**config.mk**
```make
export PLATFORM = ihp-sg13g2
export DESIGN_NAME = cbc_stream_flat
export DESIGN_NICKNAME = d
export VERILOG_FILES = /design/src/rtl/cbc_stream_if.sv /design/src/rtl/cbc_stream.sv /design/src/flat_wrapper.sv
export SDC_FILE = /design/constraint.sdc
export NUM_CORES = 1
export LEC_CHECK = 0
export ABC_AREA = 0
export BUFFER_PORTS_ARGS = -buffer_cell sg13g2_buf_2
export CAP_MARGIN = 20
export CORE_ASPECT_RATIO = 0.9
export CORE_UTILIZATION = 25
export CTS_BUF_LIST = sg13g2_buf_2 sg13g2_buf_4 sg13g2_buf_8
export CTS_CLUSTER_SIZE = 5
export DETAILED_ROUTE_END_ITERATION = 7
export MAX_ROUTING_LAYER = Metal4
export PLACE_DENSITY = 0.49
export SLEW_MARGIN = 0
export SYNTH_ARGS = -nofsm -noshare
export SYNTH_HDL_FRONTEND = slang
export SYNTH_SLANG_ARGS = --single-unit
```
**constraint.sdc**
```tcl
create_clock -name clk -period 2.86 [get_ports clk]
set_input_delay 0.572 -clock clk [delete_from_list [all_inputs] [get_ports clk]]
set_output_delay 0.572 -clock clk [all_outputs]
set_load 0.05 [all_outputs]
```
**src/rtl/cbc_stream_if.sv**
```systemverilog
// Stream-side bundle of cbc_stream: message control, input chunk stream,
// output chunk stream and status. The DUT uses the slave modport.
interface cbc_stream_if #(
  parameter int N = 1,
  parameter int M = 4
);
  localparam int W  = 8 * N;
  localparam int CW = $clog2(M + 1);

  // Handshake: a transfer happens on a rising edge where valid && ready.
  // The producer holds data/last stable while valid && !ready; ready never
  // depends combinationally on valid.
  logic          start;
  logic          enc_dec;
  logic [W-1:0]  key;
  logic          in_valid;
  logic          in_ready;
  logic [W-1:0]  in_data;
  logic          in_last;
  logic          out_valid;
  logic          out_ready;
  logic [W-1:0]  out_data;
  logic          out_last;
  logic          busy;
  logic          done;
  logic [CW-1:0] chunk_count;
  logic [1:0]    dbg_state;

  modport slave (
    input  start, enc_dec, key, in_valid, in_data, in_last, out_ready,
    output in_ready, out_valid, out_data, out_last, busy, done, chunk_count,
           dbg_state
  );

  modport master (
    output start, enc_dec, key, in_valid, in_data, in_last, out_ready,
    input  in_ready, out_valid, out_data, out_last, busy, done, chunk_count,
           dbg_state
  );
endinterface

```
**src/rtl/cbc_stream.sv**
```systemverilog
// Chunk-serial XOR-chained CBC transform with a one-deep output register.
// chunk 0 = d0 ^ key, chunk i = d_i ^ c_(i-1), in either direction.
module cbc_stream #(
  parameter int N = 1,
  parameter int M = 4
) (
  input  logic        clk,
  input  logic        rst,
  cbc_stream_if.slave bus
);
  localparam int W  = 8 * N;
  localparam int CW = $clog2(M + 1);

  typedef enum logic [1:0] {
    S_IDLE  = 2'd0,
    S_RUN   = 2'd1,
    S_FLUSH = 2'd2
  } state_t;

  state_t        r_state;
  logic          r_enc_dec;
  logic [W-1:0]  r_chain;
  logic [W-1:0]  r_out_data;
  logic          r_out_valid;
  logic          r_out_last;
  logic          r_done;
  logic [CW-1:0] r_count;

  logic          w_in_ready;
  logic          w_in_hs;
  logic          w_out_hs;
  logic [W-1:0]  w_xor;
  logic          w_last;

  // Ready looks only at the output register and out_ready, never at in_valid.
  assign w_in_ready = (r_state == S_RUN) && (!r_out_valid || bus.out_ready);
  assign w_in_hs    = bus.in_valid && w_in_ready;
  assign w_out_hs   = r_out_valid && bus.out_ready;
  assign w_xor      = bus.in_data ^ r_chain;
  assign w_last     = bus.in_last || (r_count == CW'(M - 1));

  always_ff @(posedge clk) begin
    if (rst) begin
      r_state     <= S_IDLE;
      r_enc_dec   <= 1'b0;
      r_chain     <= '0;
      r_out_data  <= '0;
      r_out_valid <= 1'b0;
      r_out_last  <= 1'b0;
      r_done      <= 1'b0;
      r_count     <= '0;
    end else begin
      r_done <= 1'b0;
      if (w_out_hs) begin
        r_out_valid <= 1'b0;
      end
      case (r_state)
        S_IDLE: begin
          if (bus.start) begin
            r_enc_dec <= bus.enc_dec;
            r_chain   <= bus.key;
            r_count   <= '0;
            r_state   <= S_RUN;
          end
        end
        S_RUN: begin
          if (w_in_hs) begin
            r_out_data  <= w_xor;
            // Encrypt chains on the new ciphertext, decrypt on the incoming one.
            r_chain     <= r_enc_dec ? bus.in_data : w_xor;
            r_out_valid <= 1'b1;
            r_out_last  <= w_last;
            r_count     <= r_count + 1'b1;
            if (w_last) begin
              r_state <= S_FLUSH;
            end
          end
        end
        S_FLUSH: begin
          if (w_out_hs) begin
            r_done  <= 1'b1;
            r_state <= S_IDLE;
          end
        end
        default: r_state <= S_IDLE;
      endcase
    end
  end

  assign bus.in_ready    = w_in_ready;
  assign bus.out_valid   = r_out_valid;
  assign bus.out_data    = r_out_data;
  assign bus.out_last    = r_out_last;
  assign bus.busy        = (r_state != S_IDLE);
  assign bus.done        = r_done;
  assign bus.chunk_count = r_count;
  assign bus.dbg_state   = r_state;
endmodule

```
**src/flat_wrapper.sv**
```systemverilog
// flat-port wrapper written by rule: the top's interface ports become plain ports
module cbc_stream_flat 
#(
  parameter int N = 1,
  parameter int M = 4
)
  (clk, rst, bus_start, bus_enc_dec, bus_key, bus_in_valid, bus_in_data, bus_in_last, bus_out_ready, bus_in_ready, bus_out_valid, bus_out_data, bus_out_last, bus_busy, bus_done, bus_chunk_count, bus_dbg_state);
  cbc_stream_if #(.N(N), .M(M)) bus_i ();
  input  logic clk;
  input  logic rst;
  input wire logic [$bits(bus_i.start)-1:0] bus_start;
  input wire logic [$bits(bus_i.enc_dec)-1:0] bus_enc_dec;
  input wire logic [$bits(bus_i.key)-1:0] bus_key;
  input wire logic [$bits(bus_i.in_valid)-1:0] bus_in_valid;
  input wire logic [$bits(bus_i.in_data)-1:0] bus_in_data;
  input wire logic [$bits(bus_i.in_last)-1:0] bus_in_last;
  input wire logic [$bits(bus_i.out_ready)-1:0] bus_out_ready;
  output wire logic [$bits(bus_i.in_ready)-1:0] bus_in_ready;
  output wire logic [$bits(bus_i.out_valid)-1:0] bus_out_valid;
  output wire logic [$bits(bus_i.out_data)-1:0] bus_out_data;
  output wire logic [$bits(bus_i.out_last)-1:0] bus_out_last;
  output wire logic [$bits(bus_i.busy)-1:0] bus_busy;
  output wire logic [$bits(bus_i.done)-1:0] bus_done;
  output wire logic [$bits(bus_i.chunk_count)-1:0] bus_chunk_count;
  output wire logic [$bits(bus_i.dbg_state)-1:0] bus_dbg_state;
  assign bus_i.start = bus_start;
  assign bus_i.enc_dec = bus_enc_dec;
  assign bus_i.key = bus_key;
  assign bus_i.in_valid = bus_in_valid;
  assign bus_i.in_data = bus_in_data;
  assign bus_i.in_last = bus_in_last;
  assign bus_i.out_ready = bus_out_ready;
  assign bus_in_ready = bus_i.in_ready;
  assign bus_out_valid = bus_i.out_valid;
  assign bus_out_data = bus_i.out_data;
  assign bus_out_last = bus_i.out_last;
  assign bus_busy = bus_i.busy;
  assign bus_done = bus_i.done;
  assign bus_chunk_count = bus_i.chunk_count;
  assign bus_dbg_state = bus_i.dbg_state;
  cbc_stream #(.N(N), .M(M)) u_core (.clk(clk), .rst(rst), .bus(bus_i));
endmodule
```
==> results of run 1 <==
==> registers in the layout (all words and copies together) (netlist names) <==
| signal | cells |
|---|---|
| u_core.bus.chunk_count | 3 |
| u_core.bus.out_data | 8 |
| u_core.bus.dbg_state | 2 |
| u_core.bus.done | 1 |
| u_core.r_enc_dec | 1 |
| u_core.bus.out_last | 1 |
| u_core.bus.out_valid | 1 |
| u_core.r_chain | 8 |
==> synthesized netlist by cell type, drive strengths merged <==
cell type and n:
nand3 2, nor3 8, a221oi 8, a21o 1
inv 3, xnor2 8, o21ai 15, nand2b 3
a21oi 7, nand3b 25, dfrbpq 25, nor2b 10
nand2 6, a22oi 1, nor4 1, tiehi 1
and2 3, nor2 19, buf 13, nand4 1
xor2 8, and3 1
==> per-layer routing <==
metal | up-vias | global-route usage | wire length [µm]
Metal1 | 731 | - | -
Metal2 | 547 | 0.106 | 3280
Metal3 | 4 | 0.0700 | 2690
Metal4 | 0 | 0 | 7
Metal5 | - | - | 0
==> final cells by class <==
| class | instances | share of cell area |
|---|---|---|
| Sequential cell | 25 | 0.359 |
| Timing Repair Buffer | 56 | 0.141 |
| Inverter | 3 | 0.00479 |
| Clock inverter | 3 | 0.00479 |
| Clock buffer | 5 | 0.0213 |
| Tie cell | 25 | 0.0532 |
| Multi-Input combinational cell | 127 | 0.416 |
==> cell usage in the layout, fill, tap and decap left out, types with 2 or more instances in the layout <==
cell type | synthesis | final
buf_4 | 1 | 5
xor2_1 | 8 | 8
a221oi_1 | 8 | 8
nor2_1 | 18 | 18
nor2b_1 | 9 | 9
nand3b_1 | 25 | 25
buf_1 | 8 | 16
a21oi_1 | 7 | 7
xnor2_1 | 8 | 8
inv_1 | 3 | 6
nand2_1 | 6 | 6
tiehi | 1 | 25
and2_1 | 3 | 3
nand3_1 | 2 | 2
nor3_2 | 8 | 8
nand2b_2 | 2 | 2
dfrbpq_1 | 25 | 25
o21ai_1 | 15 | 15
buf_2 | 1 | 40
==> critical path, delay by kind of cell <==
family,cells,cell delay [ns]
buf+inv,2,0.19
simple gates,2,0.23
==> worst max path at each step <==
stage	start	end	cells after the start
6_report	bus_out_ready	bus_in_ready	4
5_1_grt	u_core.bus.dbg_state[0]$_SDFFE_PP0P_	bus_in_ready	3
4_1_cts	bus_out_ready	bus_in_ready	4
3_5_place_dp	bus_out_ready	bus_in_ready	4
3_3_place_gp	bus_out_ready	bus_in_ready	4
2_1_floorplan	u_core.bus.dbg_state[0]$_SDFFE_PP0P_	bus_in_ready	4
==> power groups by stage <==
stage / sequential, mW / clock (mW) / combinational, mW
2_1_floorplan: 0.539 / 0 / 0.0863
3_3_place_gp: 0.524 / 0 / 0.141
3_5_place_dp: 0.525 / 0 / 0.141
4_1_cts: 0.517 / 0.163 / 0.141
5_1_grt: 0.519 / 0.175 / 0.155
6_report: 0.517 / 0.156 / 0.139
==> cells by family (layout without fill, tap and decap cells) <==
| logic type | Yosys count | in the layout |
|---|---|---|
| compound gates | 32 | 32 |
| xor+xnor | 16 | 16 |
| buf+inv | 16 | 67 |
| flops | 25 | 25 |
| other cells | 1 | 25 |
| simple gates | 79 | 79 |
==> through the flow <==
stage	setup slack [ns]	instance area (µm²)	std cells	hold WS (ns)
3_3_place_gp	1.29	3320	236	0.296
3_5_place_dp	1.28	3320	236	0.297
6_report	1.29	3410	244	0.305
4_1_cts	1.28	3410	244	0.311
2_1_floorplan	1.35	2990	193	0.335
5_1_grt	1.26	3410	244	0.324
==> metrics.csv, run 1 <==
metric,value,unit
synth-to-layout area growth,20.9,%
Setup Buffers After CTS,0,
H-tree depth,2,
worst path cell trace,"buf_2, nand2b_2, and2_1, buf_2",
sequential power share,0.637,
gp weighted congestion,0.636,
Antenna Nets Post-Route,0,
P_sw,183,µW
hold crit path type,register to register,
DRT iter0 DRCs,50,
HP Start,u_core.bus.out_last$_SDFFE_PP0P_,
switching share of total power,0.226,
Die H,136,µm
DRC,0,
slowest CP cell,nand2b_2,
Critical Path Source Type,input port,
ratio of cells with drive above 1 in the final layout,0.238,
Pleak,478,nW
Yosys reg bits,25,
max-cap violations,0,
CTS tree,built,
die area,19900,µm²
Layout Skew,0.0114,ns
later-pin clock latency in the skew report,0.20,ns
Total GRT Usage,0.0598,
Avg Vias per Cell,5.25,
CTS buffer count,5,
hold path depth,2,
outcome,"complete, no violations",
I/O Buffers,40,
initial antenna violation count,0,
mux contribution to synthesized area,0,
CP max FO,6,
CTS max path bufs,2,
fin crit period,1.57,ns
RSZ-0062 raised after global routing,false,
"most used cell, CP",buf_2,
Reg2Reg Depth,6,
Synth area leaders,"dfrbpq_1 (43%), nand3b_1 (11%), o21ai_1 (4.8%), nor2_1 (4.6%), nor3_2 (4.6%)",
Max Transition Viols Final,0,
Chip Width,147,µm
VDD IR max,3.23,mV
final wirelength,5970,µm
largest net degree at the start of global routing,9,
Final Setup Violations,0,
FMAX,0.637,GHz
power per standard cell area,238,nW/µm²
final net count,266,
vias in the first global route,1460,
multi-input logic area,1420,µm²
Syn Inst Count,169,
Initial Utilization,0.257,
Avg WL per Cell,24.5,µm
Final Hold Vio Count,0,
Crit. End Element,primary output,
Worst Path Arrival,1.00,ns
cts repair resizes,0,
post-synthesis compound-gate area fraction,0.120,
antenna cells,0,
final HPWL from detailed placement,4670,µm
grt ovf,0,
Yosys top cell by area,dfrbpq_1,
row count,26,
P_int,628,µW
IO Pins,41,
XOR/XNOR Fraction of Synth Area,0.0824,
CTS root buf,buf_4,
"Core Util, Final",0.311,
simple-gate share of the synthesized area,0.300,
Yosys cell types,28,
"reg-to-reg slack, setup",1.60,ns
final period utilization,0.549,
Hold Path End,u_core.bus.out_last$_SDFFE_PP0P_,
CTS Sinks,25,
Post-Syn Area,2820,µm²
Yosys Warn Count,1,
hold buffer count at cts,0,
CP required,2.29,ns
core box area,10900,µm²
Syn Area/Cell,16.7,µm²
combinational share of power,0.171,
reg2reg end,u_core.r_chain[0]$_SDFFE_PP0P_,
Setup CP Type,input port to primary output,
Reg area,1220,µm²
tap cell count,0,
Pre-antenna DRT Iters,4,
Synth top area share,0.435,
first-pass GRT wire length,9290,µm
filler cell count,771,
reg-to-reg startpoint,u_core.bus.dbg_state[0]$_SDFFE_PP0P_,
CP peak stage delay,0.14,ns
largest family of logic cells by synthesized area,simple AND/OR/NAND/NOR gates,
max_slew headroom,0.919,
Final Power,812,µW
actual slew at the worst max-slew pin,0.203,ns
routed vias,1282,
max-fanout violation count,0,
clock power share,0.192,
"Seq/Total Area, Yosys",0.435,
setup tns final,0,ns
Worst-path clk slew,0.05,ns
No activity file was read; power rests on OpenSTA's default activity.
==> run 2, diff against run 1 <==
- ABC_AREA: 0 -> 1
- PLACE_DENSITY: 0.49 -> 0.51
- clock period: 2.86 -> 1.3 ns (I/O delays scaled with it)
==> metrics.csv, run 2 <==
metric,value,unit,change
final HPWL from detailed placement,4140,µm,-11%
synth-to-layout area growth,26.1,%,
"Seq/Total Area, Yosys",0.496,,+0.0610
Synth top area share,0.496,,+0.0610
final period utilization,0.839,,
design area,3120,µm²,-8.6%
CP required,1.04,ns,-1.25 ns
setup tns final,0,ns,unchanged
Yosys reg bits,25,,unchanged
FMAX,0.916,GHz,
final net count,265,,-0.38%
Setup CP Type,register to primary output,,
CTS root buf,buf_4,,
row count,24,,-7.7%
final wirelength,5090,µm,-15%
Yosys cell types,21,,-25%
Yosys top cell by area,dfrbpq_1,,
outcome,"complete, no violations",,
RSZ-0062 raised after global routing,false,,
Synth area leaders,"dfrbpq_1 (50%), a21oi_1 (8.1%), nand2_1 (7.6%), o21ai_1 (6.2%), xnor2_1 (4.7%)",,
hold crit path type,input port to register,,
cts repair resizes,0,,unchanged
actual slew at the worst max-slew pin,0.195,ns,-0.00791 ns
first-pass GRT wire length,7920,µm,-15%
Pre-antenna DRT Iters,4,,unchanged
ratio of cells with drive above 1 in the final layout,0.222,,-0.0155
later-pin clock latency in the skew report,0.19,ns,about the same
Initial Utilization,0.262,,+0.00406
H-tree depth,2,,unchanged
core box area,9450,µm²,-14%
Post-DP Area,3030,µm²,-8.8%
Final Setup Violations,0,,unchanged
VDD IR max,2.95,mV,-8.9%
gp weighted congestion,0.581,,-8.6%
max-cap violations,0,,unchanged
top-count cell post-synth,nand2_1,,
CTS max path bufs,2,,unchanged
Crit. End Element,primary output,,
Antenna Nets Post-Route,0,,unchanged
"commonest cells after routing, fill and taps aside","buf_2 (41), nand2_1 (26), dfrbpq_1 (25), tiehi (25), a21oi_1 (22)",,
initial antenna violation count,0,,unchanged
# placed instances,235,,-0.42%
tap cell count,0,,unchanged
WHS,0.221,ns,-0.0837 ns
ys flop type,dfrbpq_1,,
Pleak,403,nW,-16%
Syn Inst Count,166,,-1.8%
"commonest non-fill, non-tap cell in the layout",buf_2,,
Layout Skew,0.00256,ns,-0.00884 ns
Avg WL per Cell,20.9,µm,-14%
CTS Sinks,25,,unchanged
CTS buffer count,5,,unchanged
CP max FO,5,,-1
Yosys Warn Count,1,,unchanged
Final Hold Vio Count,0,,unchanged
CTS tree,built,,
routed vias,1245,,-2.9%
fin crit period,1.09,ns,
Final Power,2.24,mW,+180%
commonest cells in the netlist,"nand2_1 (26), dfrbpq_1 (25), a21oi_1 (22)",,
max_slew headroom,0.922,,+0.00315
Worst-path clk slew,0.05,ns,about the same
Critical Path Source Type,register,,
grt ovf,0,,unchanged
Max Transition Viols Final,0,,unchanged
antenna cells,0,,unchanged
hold buffer count at cts,0,,unchanged
Syn Area/Cell,14.9,µm²,-11%
largest net degree at the start of global routing,9,,unchanged
Chip Width,140,µm,-4.8%
Die H,129,µm,-4.7%
Avg Vias per Cell,5.12,,-2.5%
die area,18100,µm²,-9.3%
Post-Syn Area,2470,µm²,-12%
Total GRT Usage,0.0567,,-0.00312
Setup Buffers After CTS,0,,unchanged
power per standard cell area,718,nW/µm²,+200%
I/O Buffers,40,,unchanged
IO Pins,41,,unchanged
Finished Layout Cells,243,,-0.41%
max-fanout violation count,0,,unchanged
Worst Path Arrival,0.83,ns,-0.17 ns
DRC,0,,unchanged
DRT iter0 DRCs,50,,unchanged
vias in the first global route,1316,,-9.9%
[run 2: worst max-delay path: stages, from the launching register on]
cell and delay, ns:
dfrbpq_1 0.24, inv_4 0.05, nand2_2 0.10, a21oi_2 0.09, buf_2 0.16
[run 2: kinds of logic (layout without fill, tap and decap cells)]
kind of cell | count (synthesis) | in the layout | share of synthesized area
flops | 25 | 25 | 0.496
other cells | 1 | 25 | 0.00294
compound gates | 50 | 50 | 0.196
simple gates | 58 | 58 | 0.189
buf+inv | 24 | 77 | 0.0690
xor+xnor | 8 | 8 | 0.0470
[run 2: power by group]
part	switching (mW)	total, mW	internal (mW)
clock network	0.180	0.330	0.149
registers	0.0623	1.27	1.21
logic	0.405	0.641	0.236
total	0.647	2.24	1.59
[run 2: stage by stage]
step	utilization	worst slack [ns]
2_1_floorplan	-	0.00644
3_3_place_gp	0.320	0.202
3_5_place_dp	0.320	0.172
4_1_cts	0.330	0.191
5_1_grt	0.330	0.0829
6_report	0.330	0.209
[run 2: final timing paths]
check	end	depth (start not counted)	slack, ns	from
max	bus_in_ready	4	0.21	u_core.bus.dbg_state[1]$_SDFFE_PP0P_
min	u_core.bus.out_data[1]$_SDFFE_PP0P_	2	0.22	rst
max reg2reg	u_core.bus.out_data[6]$_SDFFE_PP0P_	9	0.22	u_core.bus.dbg_state[1]$_SDFFE_PP0P_
min reg2reg	u_core.bus.chunk_count[1]$_SDFFE_PP0P_	2	0.30	u_core.bus.chunk_count[1]$_SDFFE_PP0P_
[run 2: cell type report]
type                            instances  area [µm²]
Clock buffer                            5        72.6
Inverter                               17        99.8
Tie cell                               25         181
Clock inverter                          3        16.3
Fill cell                             658        6330
Timing Repair Buffer                   52         452
Multi-Input combinational cell        116        1070
Sequential cell                        25        1220
[run 2: layer usage]
layer | GRT usage | wire (µm) | share of wire | vias to the layer above
Metal1 | - | - | - | 696
Metal2 | 0.0951 | 2680 | 0.53 | 535
Metal3 | 0.0698 | 2340 | 0.46 | 14
Metal4 | 0 | 66 | 0.013 | 0
Metal5 | - | 0 | 0 | -
==> run 3, diff against run 2 <==
- clock period: 1.3 -> 1 ns (I/O delays scaled with it)
==> metrics.csv, run 3 (synthesized netlist as in run 2, its figures left out) <==
metric,value,unit,change
VDD IR max,9.50,mV,+220%
final wirelength,5240,µm,+3.0%
hold path depth,2,,unchanged
RSZ-0062 raised after global routing,true,,
final net count,281,,+6.0%
Total GRT Usage,0.0567,,unchanged
Initial Utilization,0.262,,unchanged
largest net degree at the start of global routing,9,,unchanged
grt ovf,0,,unchanged
ratio of cells with drive above 1 in the final layout,0.290,,+0.0674
first-pass GRT wire length,7860,µm,-0.82%
actual slew at the worst max-slew pin,0.200,ns,+0.00482 ns
power per standard cell area,910,nW/µm²,+27%
routed vias,1223,,-1.8%
initial antenna violation count,0,,unchanged
WL Metal3,2450,µm,+4.4%
DR WL Metal4,28,µm,-58%
CTS root buf,buf_4,,
IO Pins,41,,unchanged
fin crit period,0.968,ns,
WHS,0.151,ns,-0.0700 ns
Final Hold Vio Count,0,,unchanged
Chip Width,140,µm,unchanged
final HPWL from detailed placement,4270,µm,+3.2%
CP max FO,5,,unchanged
Pleak,387,nW,-3.9%
Max Transition Viols Final,0,,unchanged
CTS tree,built,,
I/O Buffers,40,,unchanged
max-fanout violation count,0,,unchanged
tap cell count,0,,unchanged
DRT iter0 DRCs,53,,+6.0%
row count,24,,unchanged
CTS buffer count,5,,unchanged
antenna cells,0,,unchanged
vias in the first global route,1289,,-2.1%
Critical Path Source Type,register,,
later-pin clock latency in the skew report,0.19,ns,about the same
"commonest cells after routing, fill and taps aside","buf_2 (42), nand2_1 (25), tiehi (25)",,
Worst-path clk slew,0.05,ns,about the same
CTS Sinks,25,,unchanged
outcome,"complete, no violations",,
setup tns final,0,ns,unchanged
WL Metal2,2770,µm,+3.4%
core box area,9450,µm²,unchanged
max_slew headroom,0.920,,-0.00192
synth-to-layout area growth,37.4,%,
H-tree depth,2,,unchanged
Avg Vias per Cell,4.72,,-7.8%
Crit. End Element,register,,
DRC,0,,unchanged
Avg WL per Cell,20.2,µm,-3.3%
Reg2Reg Depth,9,,unchanged
Final Setup Violations,0,,unchanged
Antenna Nets Post-Route,0,,unchanged
die area,18100,µm²,unchanged
CP required,1.08,ns,+0.04 ns
Die H,129,µm,unchanged
Layout Skew,0.00148,ns,-0.00109 ns
final period utilization,0.968,,
Pre-antenna DRT Iters,4,,unchanged
CTS max path bufs,2,,unchanged
hold crit path type,input port to register,,
"Core Util, Final",0.359,,+0.0298
FMAX,1.03,GHz,
gp weighted congestion,0.617,,+6.0%
Setup CP Type,register to register,,
Worst Path Arrival,1.05,ns,+0.22 ns
"commonest non-fill, non-tap cell in the layout",buf_2,,
max-cap violations,0,,unchanged
run 3: cell count changes in the layout (fill, tap and decap cells not counted), sizes merged:
cell / change
buf: +16
run 3: path summary, 6_finish.rpt:
path / from / endpoint / slack [ns]
hold / removal: rst / u_core.bus.out_data[4]$_SDFFE_PP0P_ / 0.15
setup reg to reg: u_core.bus.dbg_state[1]$_SDFFE_PP0P_ / u_core.r_chain[4]$_SDFFE_PP0P_ / 0.03
hold reg to reg: u_core.bus.dbg_state[0]$_SDFFE_PP0P_ / u_core.bus.done$_SDFF_PP0_ / 0.30
setup / recovery: u_core.bus.dbg_state[1]$_SDFFE_PP0P_ / u_core.r_chain[4]$_SDFFE_PP0P_ / 0.03
run 3: through the flow:
step           area (µm²)  std cells  total power [mW]  setup slack [ns]
4_1_cts              3260        251              3.02         -0.000955
5_1_grt              3400        259              3.26           -0.0378
2_1_floorplan        2680        190              2.31            -0.138
3_3_place_gp         3150        243              2.57           0.00214
3_5_place_dp         3150        243              2.58           -0.0451
6_report             3400        259              3.09            0.0317
run 3: report_power, final:
group | internal, mW | total (mW) | switching, mW
logic | 0.438 | 1.03 | 0.588
registers | 1.57 | 1.64 | 0.0706
clock network | 0.194 | 0.424 | 0.229
total | 2.20 | 3.09 | 0.888
run 3: area by class of cell:
class | instances | area [µm²]
Inverter | 17 | 105
Tie cell | 25 | 181
Clock buffer | 5 | 72.6
Clock inverter | 3 | 16.3
Multi-Input combinational cell | 116 | 1110
Timing Repair Buffer | 68 | 684
Sequential cell | 25 | 1230
Fill cell | 656 | 6050
run 3: critical path: stages (launching register included):
cell and delay (ns):
dfrbpq_2 0.20, inv_4 0.03, buf_1 0.09, nand2_2 0.06, nor2_2 0.04, nor3_2 0.11
buf_8 0.11, buf_2 0.09, nand2_1 0.05, nor2b_1 0.08
run 3: routing by layer:
| layer | up-vias | track usage | share of wire |
|---|---|---|---|
| Metal2 | 500 | 0.0938 | 0.53 |
| Metal3 | 2 | 0.0708 | 0.47 |
| Metal5 | - | - | 0 |
| Metal4 | 0 | 0 | 0.0053 |
| Metal1 | 721 | - | - |
run 3: repair_timing:
item                                    in CTS  in global routing
endpoints found under the setup margin       1                 20
pin swaps                                    0                  6
hold buffers                                 0                  0
setup buffers                                0                  8
gates resized for setup                      3                 14
